==> src/rtl/radio_seq_pkg.sv <==
// Shared types and default timing for the radio enable sequencer.
// Pure definitions; no logic, no latency, no flow control.
package radio_seq_pkg;

  typedef enum logic [2:0] {
    IDLE,
    ISO_RELEASE,
    PLL_WAIT,
    RAMP,
    RX,
    DISABLE
  } state_t;

  localparam int DEF_BIT_WIDTH   = 2;
  localparam int DEF_ISO_CYCLES  = 4;
  localparam int DEF_RAMP_CYCLES = 8;
  localparam int DEF_PLL_TIMEOUT = 64;

  function automatic int max3(input int a, input int b, input int c);
    int m;
    m = a;
    if (b > m) m = b;
    if (c > m) m = c;
    return m;
  endfunction

endpackage

==> src/rtl/rr_arbiter.sv <==
// Round-robin pick among N requesters, search starting at ptr.
// Purely combinational, zero latency; requesters hold req until served.
module rr_arbiter #(
  parameter int N  = 2,
  parameter int IW = (N > 1) ? $clog2(N) : 1
) (
  input  logic [N-1:0]  req,
  input  logic [IW-1:0] ptr,
  output logic [N-1:0]  grant,
  output logic [IW-1:0] gnt_idx,
  output logic          any
);

  int              j;
  logic [IW-1:0]   idx;

  always_comb begin
    grant   = '0;
    gnt_idx = '0;
    any     = 1'b0;
    j       = 0;
    idx     = '0;
    for (int i = 0; i < N; i++) begin
      j = int'(ptr) + i;
      if (j >= N) j = j - N;
      idx = IW'(j);
      if (!any && req[idx]) begin
        any        = 1'b1;
        gnt_idx    = idx;
        grant[idx] = 1'b1;
      end
    end
  end

endmodule

==> src/rtl/radio_enable_sequencer.sv <==
// Arbitrates lane requests onto one radio/PLL and steps isolation, PLL settle, ramp and RX enable.
// Grant appears one cycle after a request is seen in IDLE; requests are levels, other lanes wait while busy.
module radio_enable_sequencer
  import radio_seq_pkg::*;
#(
  parameter int BIT_WIDTH   = DEF_BIT_WIDTH,
  parameter int ISO_CYCLES  = DEF_ISO_CYCLES,
  parameter int RAMP_CYCLES = DEF_RAMP_CYCLES,
  parameter int PLL_TIMEOUT = DEF_PLL_TIMEOUT
) (
  input  logic                 ck,
  input  logic                 arst,
  input  logic [BIT_WIDTH-1:0] req,
  input  logic [BIT_WIDTH-1:0] pllSettled,
  output logic [BIT_WIDTH-1:0] grant,
  output logic [BIT_WIDTH-1:0] radioEnable,
  output logic [BIT_WIDTH-1:0] radioRxEn,
  output logic                 isolate,
  output logic                 busy,
  output logic                 timeoutErr
);

  localparam int IW = (BIT_WIDTH > 1) ? $clog2(BIT_WIDTH) : 1;
  localparam int CW = $clog2(max3(ISO_CYCLES, RAMP_CYCLES, PLL_TIMEOUT)) + 1;

  generate
    if (BIT_WIDTH < 1 || ISO_CYCLES < 1 || RAMP_CYCLES < 1 || PLL_TIMEOUT < 1) begin : g_bad_param
      $error("radio_enable_sequencer: all parameters must be >= 1");
    end
  endgenerate

  state_t               state_q, state_d;
  logic [CW-1:0]        cnt_q, cnt_d;
  logic [IW-1:0]        sel_q, sel_d, ptr_q, ptr_d;
  logic [BIT_WIDTH-1:0] grant_q, grant_d, radio_en_q, radio_en_d, rx_en_q, rx_en_d;
  logic                 isolate_q, isolate_d, busy_q, busy_d, timeout_err_q, timeout_err_d;

  logic [BIT_WIDTH-1:0] arb_grant;
  logic [IW-1:0]        arb_idx;
  logic                 arb_any;
  logic                 req_sel, settled_sel;

  rr_arbiter #(.N(BIT_WIDTH), .IW(IW)) u_arb (
    .req     (req),
    .ptr     (ptr_q),
    .grant   (arb_grant),
    .gnt_idx (arb_idx),
    .any     (arb_any)
  );

  assign req_sel     = req[sel_q];
  assign settled_sel = pllSettled[sel_q];

  always_comb begin
    state_d       = state_q;
    sel_d         = sel_q;
    ptr_d         = ptr_q;
    timeout_err_d = 1'b0;
    cnt_d         = (cnt_q != '0) ? cnt_q - CW'(1) : cnt_q;

    unique case (state_q)
      IDLE: begin
        if (arb_any) begin
          state_d = ISO_RELEASE;
          sel_d   = arb_idx;
        end
      end
      ISO_RELEASE: begin
        if (!req_sel)          state_d = DISABLE;
        else if (cnt_q == '0)  state_d = PLL_WAIT;
      end
      PLL_WAIT: begin
        // A dropped request wins over a coincident timeout: no error reported.
        if (!req_sel)          state_d = DISABLE;
        else if (settled_sel)  state_d = RAMP;
        else if (cnt_q == '0) begin
          state_d       = DISABLE;
          timeout_err_d = 1'b1;
        end
      end
      RAMP: begin
        if (!req_sel)          state_d = DISABLE;
        else if (cnt_q == '0)  state_d = RX;
      end
      RX: begin
        if (!req_sel)          state_d = DISABLE;
      end
      DISABLE: begin
        state_d = IDLE;
        ptr_d   = (sel_q == IW'(BIT_WIDTH - 1)) ? '0 : sel_q + IW'(1);
      end
      default: state_d = IDLE;
    endcase

    if (state_d != state_q) begin
      case (state_d)
        ISO_RELEASE: cnt_d = CW'(ISO_CYCLES - 1);
        PLL_WAIT:    cnt_d = CW'(PLL_TIMEOUT - 1);
        RAMP:        cnt_d = CW'(RAMP_CYCLES - 1);
        default:     cnt_d = '0;
      endcase
    end

    grant_d    = (state_d == IDLE) ? '0 : ((state_q == IDLE) ? arb_grant : grant_q);
    radio_en_d = (state_d == RAMP || state_d == RX) ? grant_d : '0;
    rx_en_d    = (state_d == RX) ? grant_d : '0;
    isolate_d  = (state_d == IDLE);
    busy_d     = (state_d != IDLE);
  end

  always_ff @(posedge ck or negedge arst) begin
    if (!arst) begin
      state_q       <= IDLE;
      cnt_q         <= '0;
      sel_q         <= '0;
      ptr_q         <= '0;
      grant_q       <= '0;
      radio_en_q    <= '0;
      rx_en_q       <= '0;
      isolate_q     <= 1'b1;
      busy_q        <= 1'b0;
      timeout_err_q <= 1'b0;
    end else begin
      state_q       <= state_d;
      cnt_q         <= cnt_d;
      sel_q         <= sel_d;
      ptr_q         <= ptr_d;
      grant_q       <= grant_d;
      radio_en_q    <= radio_en_d;
      rx_en_q       <= rx_en_d;
      isolate_q     <= isolate_d;
      busy_q        <= busy_d;
      timeout_err_q <= timeout_err_d;
    end
  end

  assign grant       = grant_q;
  assign radioEnable = radio_en_q;
  assign radioRxEn   = rx_en_q;
  assign isolate     = isolate_q;
  assign busy        = busy_q;
  assign timeoutErr  = timeout_err_q;

  a_grant_oh: assert property (@(posedge ck) disable iff (!arst) $onehot0(grant_q));
  a_en_oh:    assert property (@(posedge ck) disable iff (!arst) $onehot0(radio_en_q));
  a_rx_oh:    assert property (@(posedge ck) disable iff (!arst) $onehot0(rx_en_q));
  a_rx_en:    assert property (@(posedge ck) disable iff (!arst) (rx_en_q & ~radio_en_q) == '0);
  a_iso_en:   assert property (@(posedge ck) disable iff (!arst) !(isolate_q && (radio_en_q != '0)));

endmodule

==> config.mk <==
export PLATFORM = asap7
export DESIGN_NAME = radio_enable_sequencer
export DESIGN_NICKNAME = d
export VERILOG_FILES = /design/src/rtl/radio_seq_pkg.sv /design/src/rtl/rr_arbiter.sv /design/src/rtl/radio_enable_sequencer.sv
export SDC_FILE = /design/constraint.sdc
export NUM_CORES = 1
export LEC_CHECK = 0
export BUFFER_PORTS_ARGS = -buffer_cell BUFx2_ASAP7_75t_R
export CORE_MARGIN = 1
export CORE_UTILIZATION = 62
export CORNER = TC
export CTS_CLUSTER_DIAMETER = 20
export DETAILED_ROUTE_END_ITERATION = 8
export GPL_TIMING_DRIVEN = 0
export PLACE_DENSITY = 0.85
export SLEW_MARGIN = 20
export SYNTH_ARGS = -nofsm -noshare
export SYNTH_HDL_FRONTEND = slang
export SYNTH_SLANG_ARGS = --single-unit
==> constraint.sdc <==
# times in ps, capacitances in fF
create_clock -name ck -period 680 [get_ports ck]
set_input_delay 136 -clock ck [delete_from_list [all_inputs] [get_ports ck]]
set_output_delay 136 -clock ck [all_outputs]
set_load 2 [all_outputs]
==> impl_results.md, run 1 <==
- Status: finished clean
- Most frequent cells in the layout: 21 x DFFASRHQNx1, 21 x TIEHIx1, 19 x BUFx2, 17 x INVx1
- GP Congestion: approximately 0.51
- Total die area: 54.4 um2
- Fraction of registers with async set/reset: 1.00
- ANT cells: 0
- Post-layout min period: ~330 ps
- CTS sink count: 21
- MaxCap Viol Count: 0
- Initial DRC count: 23
- Unique masters post-synth: 28
- Slowest cell on crit path: AO32x1
- Critical path arrival: 363 ps
- Total negative slack: 0 ps
- PostCTS Resize Cnt: 0
- I/O Buffers: 14
- # DRC: 0
- CTS tree: done
- Min-delay worst type: flip-flop to flip-flop
- Syn Inst Count: 125
- Postcts setup bufs: 0
- Storage element area: 7.96 um2
- Post-Layout Cell Count: 201
- Max Clk Rate: 2.99 GHz
- Seq/Total Area, Yosys: 0.444
- M4 WL: about 30 um
- Root buf cell: BUFx2
- Crit-path leading delay family: compound AO/OA/AOI/OAI gates
- Clock slew seen by the registers of the worst setup and hold paths: between 30 and 40 ps
- Tot GR Track Use: 0.0700
- Vias in the first global route: 1190
- Initial core utilization: 0.654
- Area Growth Syn to Fin: 19.1%
- Min Hold Slack: between 50 and 60 ps
- Mean area per synthesized cell: 0.143 um2
- Number of vias in the routed layout: 1227
- Filler instances: 155
- Final wirelength: 272 um
- Critical path cell sequence: BUFx2 > AND2x2 > AO21x1 > AO21x1 > AO32x1 > NAND2x1 > AO32x1
- PnR worst setup slack: 346 ps
- Routed M2 length: approximately 98 um
- Yosys warns: 1
- Final Max Slew Viols: 0
- Routed Antenna Nets: 0
- Slowest stage delay, CP: 44 ps
- H-tree levels: 1
- Proportion of layout cells with a drive suffix above 1: 0.319
- Largest net degree at the start of global routing: 22
- Die height: 7.38 um
- First-pass GRT wire length: between 400 and 500 um
- Maximum clock insertion buffer count: 2
- Routed wire per std cell: 1.35 um
- Cts hold-fix bufs: 0
- Tcrit/Tclk final: 0.492
- Slew headroom: 0.723
- CP startpoint kind: input port
- Crit path max fanout: 6
- Vias/cell: 6.10
- WL M3: 136 um
- VDD IR max: 4810 uV
- Leak Pwr: approximately 14 nW
- Synthesis-stage register bit count: 21
- Post-Place Cells: 197
- CTS buffer count: 3
- Unrepaired setup endpoints after global routing: false
- Setup crit end kind: flip-flop
- CP Data Required Time: just over 700 ps
- Kind of critical path: input port to flip-flop
- Worst-Skew Late Latency: 47 ps
- Post-DP HPWL: 222 um
- Post-place setup slack: 296 ps
- Nets: 170
- Synthesized area: 17.9 um2
- Most used DFF post-synth: DFFASRHQNx1
- Worst slew pin tran: between 80 and 90 ps
- Buf+Inv Stages, Crit Path: 1
- Layout Skew: 4.65 ps
- Overall Power: 0.208 mW
- Global route overflow: 0
- Final Hold Viols: 0
- CORE AREA: 27.4 um2
- Ports: 15
- Area of the multi-input gates: 8.68 um2
- Final setup violation count: 0
- Drt first pass iters: 3
- Power density over the cells: a little under 10000 nW/um2
- FP Rows: 19
- Die Width: between 7 and 8 um
metal layers:
metal / up-vias / share of wire / global-route usage
M1: 473 / - / -
M2: 675 / 0.36 / 0.164
M3: 72 / 0.50 / 0.141
M4: 7 / 0.11 / 0.0168
M5: 0 / 0.026 / 0.0220
M6: 0 / 0 / 0
M7: - / 0 / 0
cell type report:
cell class | count | share of cell area
tap | 38 | 0.0519
inverter | 18 | 0.0382
multi-input combinational | 81 | 0.406
tie | 21 | 0.0430
buffer | 4 | 0.0205
sequential | 21 | 0.373
clock buffer | 4 | 0.0198
timing repair buffer | 14 | 0.0478
power breakdown:
part	internal [mW]	switching, mW	leakage, nW
logic	0.0601	0.0671	10.4
clock network	0.0107	0.0109	0.512
registers	0.0477	0.0110	3.32
cell usage after synthesis, types with 2 or more instances:
library cell	n	area (um2)
AND2x4	3	0.437
AOI21x1	5	0.583
OA21x2	7	0.714
AO21x1	9	0.787
AND4x1	3	0.306
NOR2x1	5	0.437
BUFx2	2	0.146
INVx1	17	0.744
OR3x1	3	0.262
XNOR2x2	2	0.321
BUFx6f	2	0.292
AND3x1	10	0.875
NAND2x1	8	0.700
AND2x2	10	0.875
AO32x1	3	0.350
DFFASRHQNx1	21	7.96
OAI21x1	3	0.350
OR2x2	2	0.175
worst register-to-register path: stages (launching register included):
cell	delay [ps]
DFFASRHQNx1	82
AND5x2	52
NAND2x1	37
AO31x2	31
AO32x1	40
AND3x1	37
AO32x1	29
cells by family after synthesis:
family                    count (synthesis)  share of synthesized area
xor gates and xnor gates                  2                     0.0179
buffers and inverters                    22                     0.0699
DFF                                      21                      0.444
other                                     1                    0.00244
and+or+nand+nor                          47                      0.260
AOI/OAI and AO/OA                        32                      0.206
flip-flops by register name (all words and copies together) (netlist names):
| signal | cells |
|---|---|
| busy | 1 |
| timeoutErr | 1 |
| sel_q | 1 |
| ptr_q | 1 |
| radioEnable | 2 |
| cnt_q | 7 |
| grant | 2 |
| state_q | 3 |
| radioRxEn | 2 |
| isolate | 1 |
per-stage QoR:
step	cell area [um2]	utilization
floorplan	18.8	-
global placement	20.9	0.763
detailed placement	20.9	0.763
CTS	21.4	0.779
global route	21.4	0.779
finish	21.4	0.779
path summary, 6_finish.rpt:
kind	endpoint	slack (ps)	start	cells past startpoint
worst max-delay path	cnt_q[0]$_DFFE_PN0P_	346	req[0]	7
worst min-delay path	cnt_q[6]$_DFFE_PN0P_	60	cnt_q[6]$_DFFE_PN0P_	1
worst min register to register	cnt_q[6]$_DFFE_PN0P_	60	cnt_q[6]$_DFFE_PN0P_	1
worst max register to register	cnt_q[1]$_DFFE_PN0P_	360	cnt_q[0]$_DFFE_PN0P_	6
min in group asynchronous	ptr_q$_DFFE_PN0P_	92	arst	1
max in group asynchronous	isolate$_DFF_PN1_	539	arst	1
(Power assumes the default switching activity.)
==> run 2, diff against run 1 <==
--- a/config.mk
+++ b/config.mk
@@ -7,12 +7,12 @@
 export LEC_CHECK = 0
 export BUFFER_PORTS_ARGS = -buffer_cell BUFx2_ASAP7_75t_R
 export CORE_MARGIN = 1
-export CORE_UTILIZATION = 62
+export CORE_UTILIZATION = 58
 export CORNER = TC
 export CTS_CLUSTER_DIAMETER = 20
 export DETAILED_ROUTE_END_ITERATION = 8
 export GPL_TIMING_DRIVEN = 0
-export PLACE_DENSITY = 0.85
+export PLACE_DENSITY = 0.8
 export SLEW_MARGIN = 20
 export SYNTH_ARGS = -nofsm -noshare
 export SYNTH_HDL_FRONTEND = slang
==> constraint.sdc (replaced) <==
# times in ps, capacitances in fF
create_clock -name ck -period 310 [get_ports ck]
set_input_delay 62 -clock ck [delete_from_list [all_inputs] [get_ports ck]]
set_output_delay 62 -clock ck [all_outputs]
set_load 2 [all_outputs]
==> impl_results.md, run 2 (synthesis results as in run 1) <==
- CTS sink count: 21 (unchanged)
- Final setup violation count: 0 (unchanged)
- Layout Skew: 5.13 ps (+0.479 ps)
- I/O Buffers: 14 (unchanged)
- Maximum clock insertion buffer count: 2 (unchanged)
- Vias/cell: 5.75 (-5.9%)
- CP Data Required Time: 343 ps (-366 ps)
- PnR worst setup slack: 9.07 ps (-337 ps)
- Total die area: 57.2 um2 (+5.0%)
- Root buf cell: BUFx2
- ANT cells: 0 (unchanged)
- CP startpoint kind: flip-flop
- Power density over the cells: 21500 nW/um2 (+120%)
- Post-DP HPWL: 212 um (-4.8%)
- Drt first pass iters: 2 (-1)
- Kind of critical path: flip-flop to flip-flop
- Routed Antenna Nets: 0 (unchanged)
- Crit path max fanout: 7 (+1)
- Die height: 7.56 um (+2.5%)
- GP Congestion: 0.488 (-4.4%)
- Slew headroom: 0.717 (-0.00615)
- Final wirelength: 272 um (unchanged)
- CTS buffer count: 3 (unchanged)
- Global route overflow: 0 (unchanged)
- First-pass GRT wire length: 476 um (-1.9%)
- Worst setup startpoint: cnt_q[1]$_DFFE_PN0P_
- Setup crit end kind: flip-flop
- Post-DP Area: 21.0 um2 (+0.28%)
- Routed wire per std cell: 1.31 um (-3.4%)
- Tcrit/Tclk final: 0.971
- Critical R2R Launch: cnt_q[1]$_DFFE_PN0P_
- CTS tree: done
- Most frequent cells in the layout: 21 x DFFASRHQNx1, 21 x TIEHIx1, 19 x BUFx2, 16 x INVx1
- Initial core utilization: 0.603 (-0.0510)
- MaxCap Viol Count: 0 (unchanged)
- Biggest regs: cnt_q x7, state_q x3
- Area Growth Syn to Fin: 22.4%
- Worst-Skew Late Latency: 47 ps (about the same)
- Nets: 175 (+2.9%)
- Worst slew pin tran: 90.7 ps (+1.97 ps)
- Post-place setup slack: -7.69 ps (-304 ps)
- Min-delay worst type: input port to asynchronous set/reset pin
- Critical path arrival: 334 ps (-29 ps)
- CORE AREA: 29.7 um2 (+8.5%)
- Unrepaired setup endpoints after global routing: false
- Most flops, register: cnt_q
- H-tree levels: 1 (unchanged)
- Status: finished clean
- # DRC: 0 (unchanged)
- Ports: 15 (unchanged)
- Largest net degree at the start of global routing: 22 (unchanged)
- Cts hold-fix bufs: 0 (unchanged)
- Final instance area: 21.9 um2 (+2.7%)
- FP Rows: 20 (+1)
- Initial DRC count: 26 (+13%)
- Clock slew seen by the registers of the worst setup and hold paths: 37 ps (+3 ps)
- Tot GR Track Use: 0.0615 (-0.00845)
- Number of vias in the routed layout: 1195 (-2.6%)
- Post-layout min period: between 300 and 400 ps
- Worst R2R Setup Slack: 9 ps (-351 ps)
- Final Max Slew Viols: 0 (unchanged)
- Max Clk Rate: 3.32 GHz
- Die Width: 7.56 um (+2.5%)
- Proportion of layout cells with a drive suffix above 1: 0.357 (+0.0381)
- Leak Pwr: 15.0 nW (+5.5%)
- Max FFs per register: 7 (unchanged)
- VDD IR max: 13200 uV (+170%)
- Vias in the first global route: 1151 (-3.3%)
- Final Hold Viols: 0 (unchanged)
==> run 2: final cells by class <==
cell class                 count  area, um2
buffer                         4      0.437
tap                           40       1.17
timing repair buffer          19       1.46
fill                         155       7.80
tie                           21      0.919
inverter                      18      0.831
clock buffer                   4      0.423
sequential                    21       7.96
multi-input combinational     81       8.75
==> run 2: metrics by stage <==
step	TNS [ps]	hold WS (ps)	total power, mW	std cells	utilization
global placement	-10.2	59.5	0.404	199	0.706
detailed placement	-13.3	60.7	0.408	199	0.706
global route	0	20.4	0.489	208	0.738
CTS	0	21.0	0.463	205	0.728
floorplan	0	35.3	0.372	145	-
finish	0	19.9	0.471	208	0.738
==> run 2: critical path: stages, from the launching register on <==
cell,delay (ps)
DFFASRHQNx1,68
AND5x2,59
AND2x4,29
AO221x1,27
AND3x1,27
BUFx6f,19
OR3x1,17
BUFx6f,19
AND2x4,18
==> run 2: power by group <==
group	leakage, nW	switching [mW]	internal (mW)
sequential	3.32	0.0209	0.105
combinational	11.2	0.154	0.144
clock	0.512	0.0243	0.0235
==> run 2: path summary, 6_finish.rpt <==
| kind | endpoint | cells past startpoint |
|---|---|---|
| hold reg to reg | cnt_q[6]$_DFFE_PN0P_ | 1 |
| max in group asynchronous | isolate$_DFF_PN1_ | 1 |
| hold / removal | radioRxEn[0]$_DFF_PN0_ | 1 |
| min in group ck | timeoutErr$_DFF_PN0_ | 3 |
| setup reg to reg | grant[0]$_DFF_PN0_ | 8 |
| setup / recovery | grant[0]$_DFF_PN0_ | 8 |
==> run 2: metal layers <==
layer  share of wire  routed length [um]  track usage
M2              0.39                 105        0.136
M3              0.50                 137        0.126
M4             0.077                  21       0.0157
M5             0.033                   9       0.0233
M6                 0                   0            0
M7                 0                   0            0
==> run 2: timing repair <==
| action | CTS | global route |
|---|---|---|
| setup endpoints to repair | 5 | 5 |
| pin swaps | 1 | 2 |
| resized for setup | 1 | 2 |
| setup buffers | 2 | 3 |
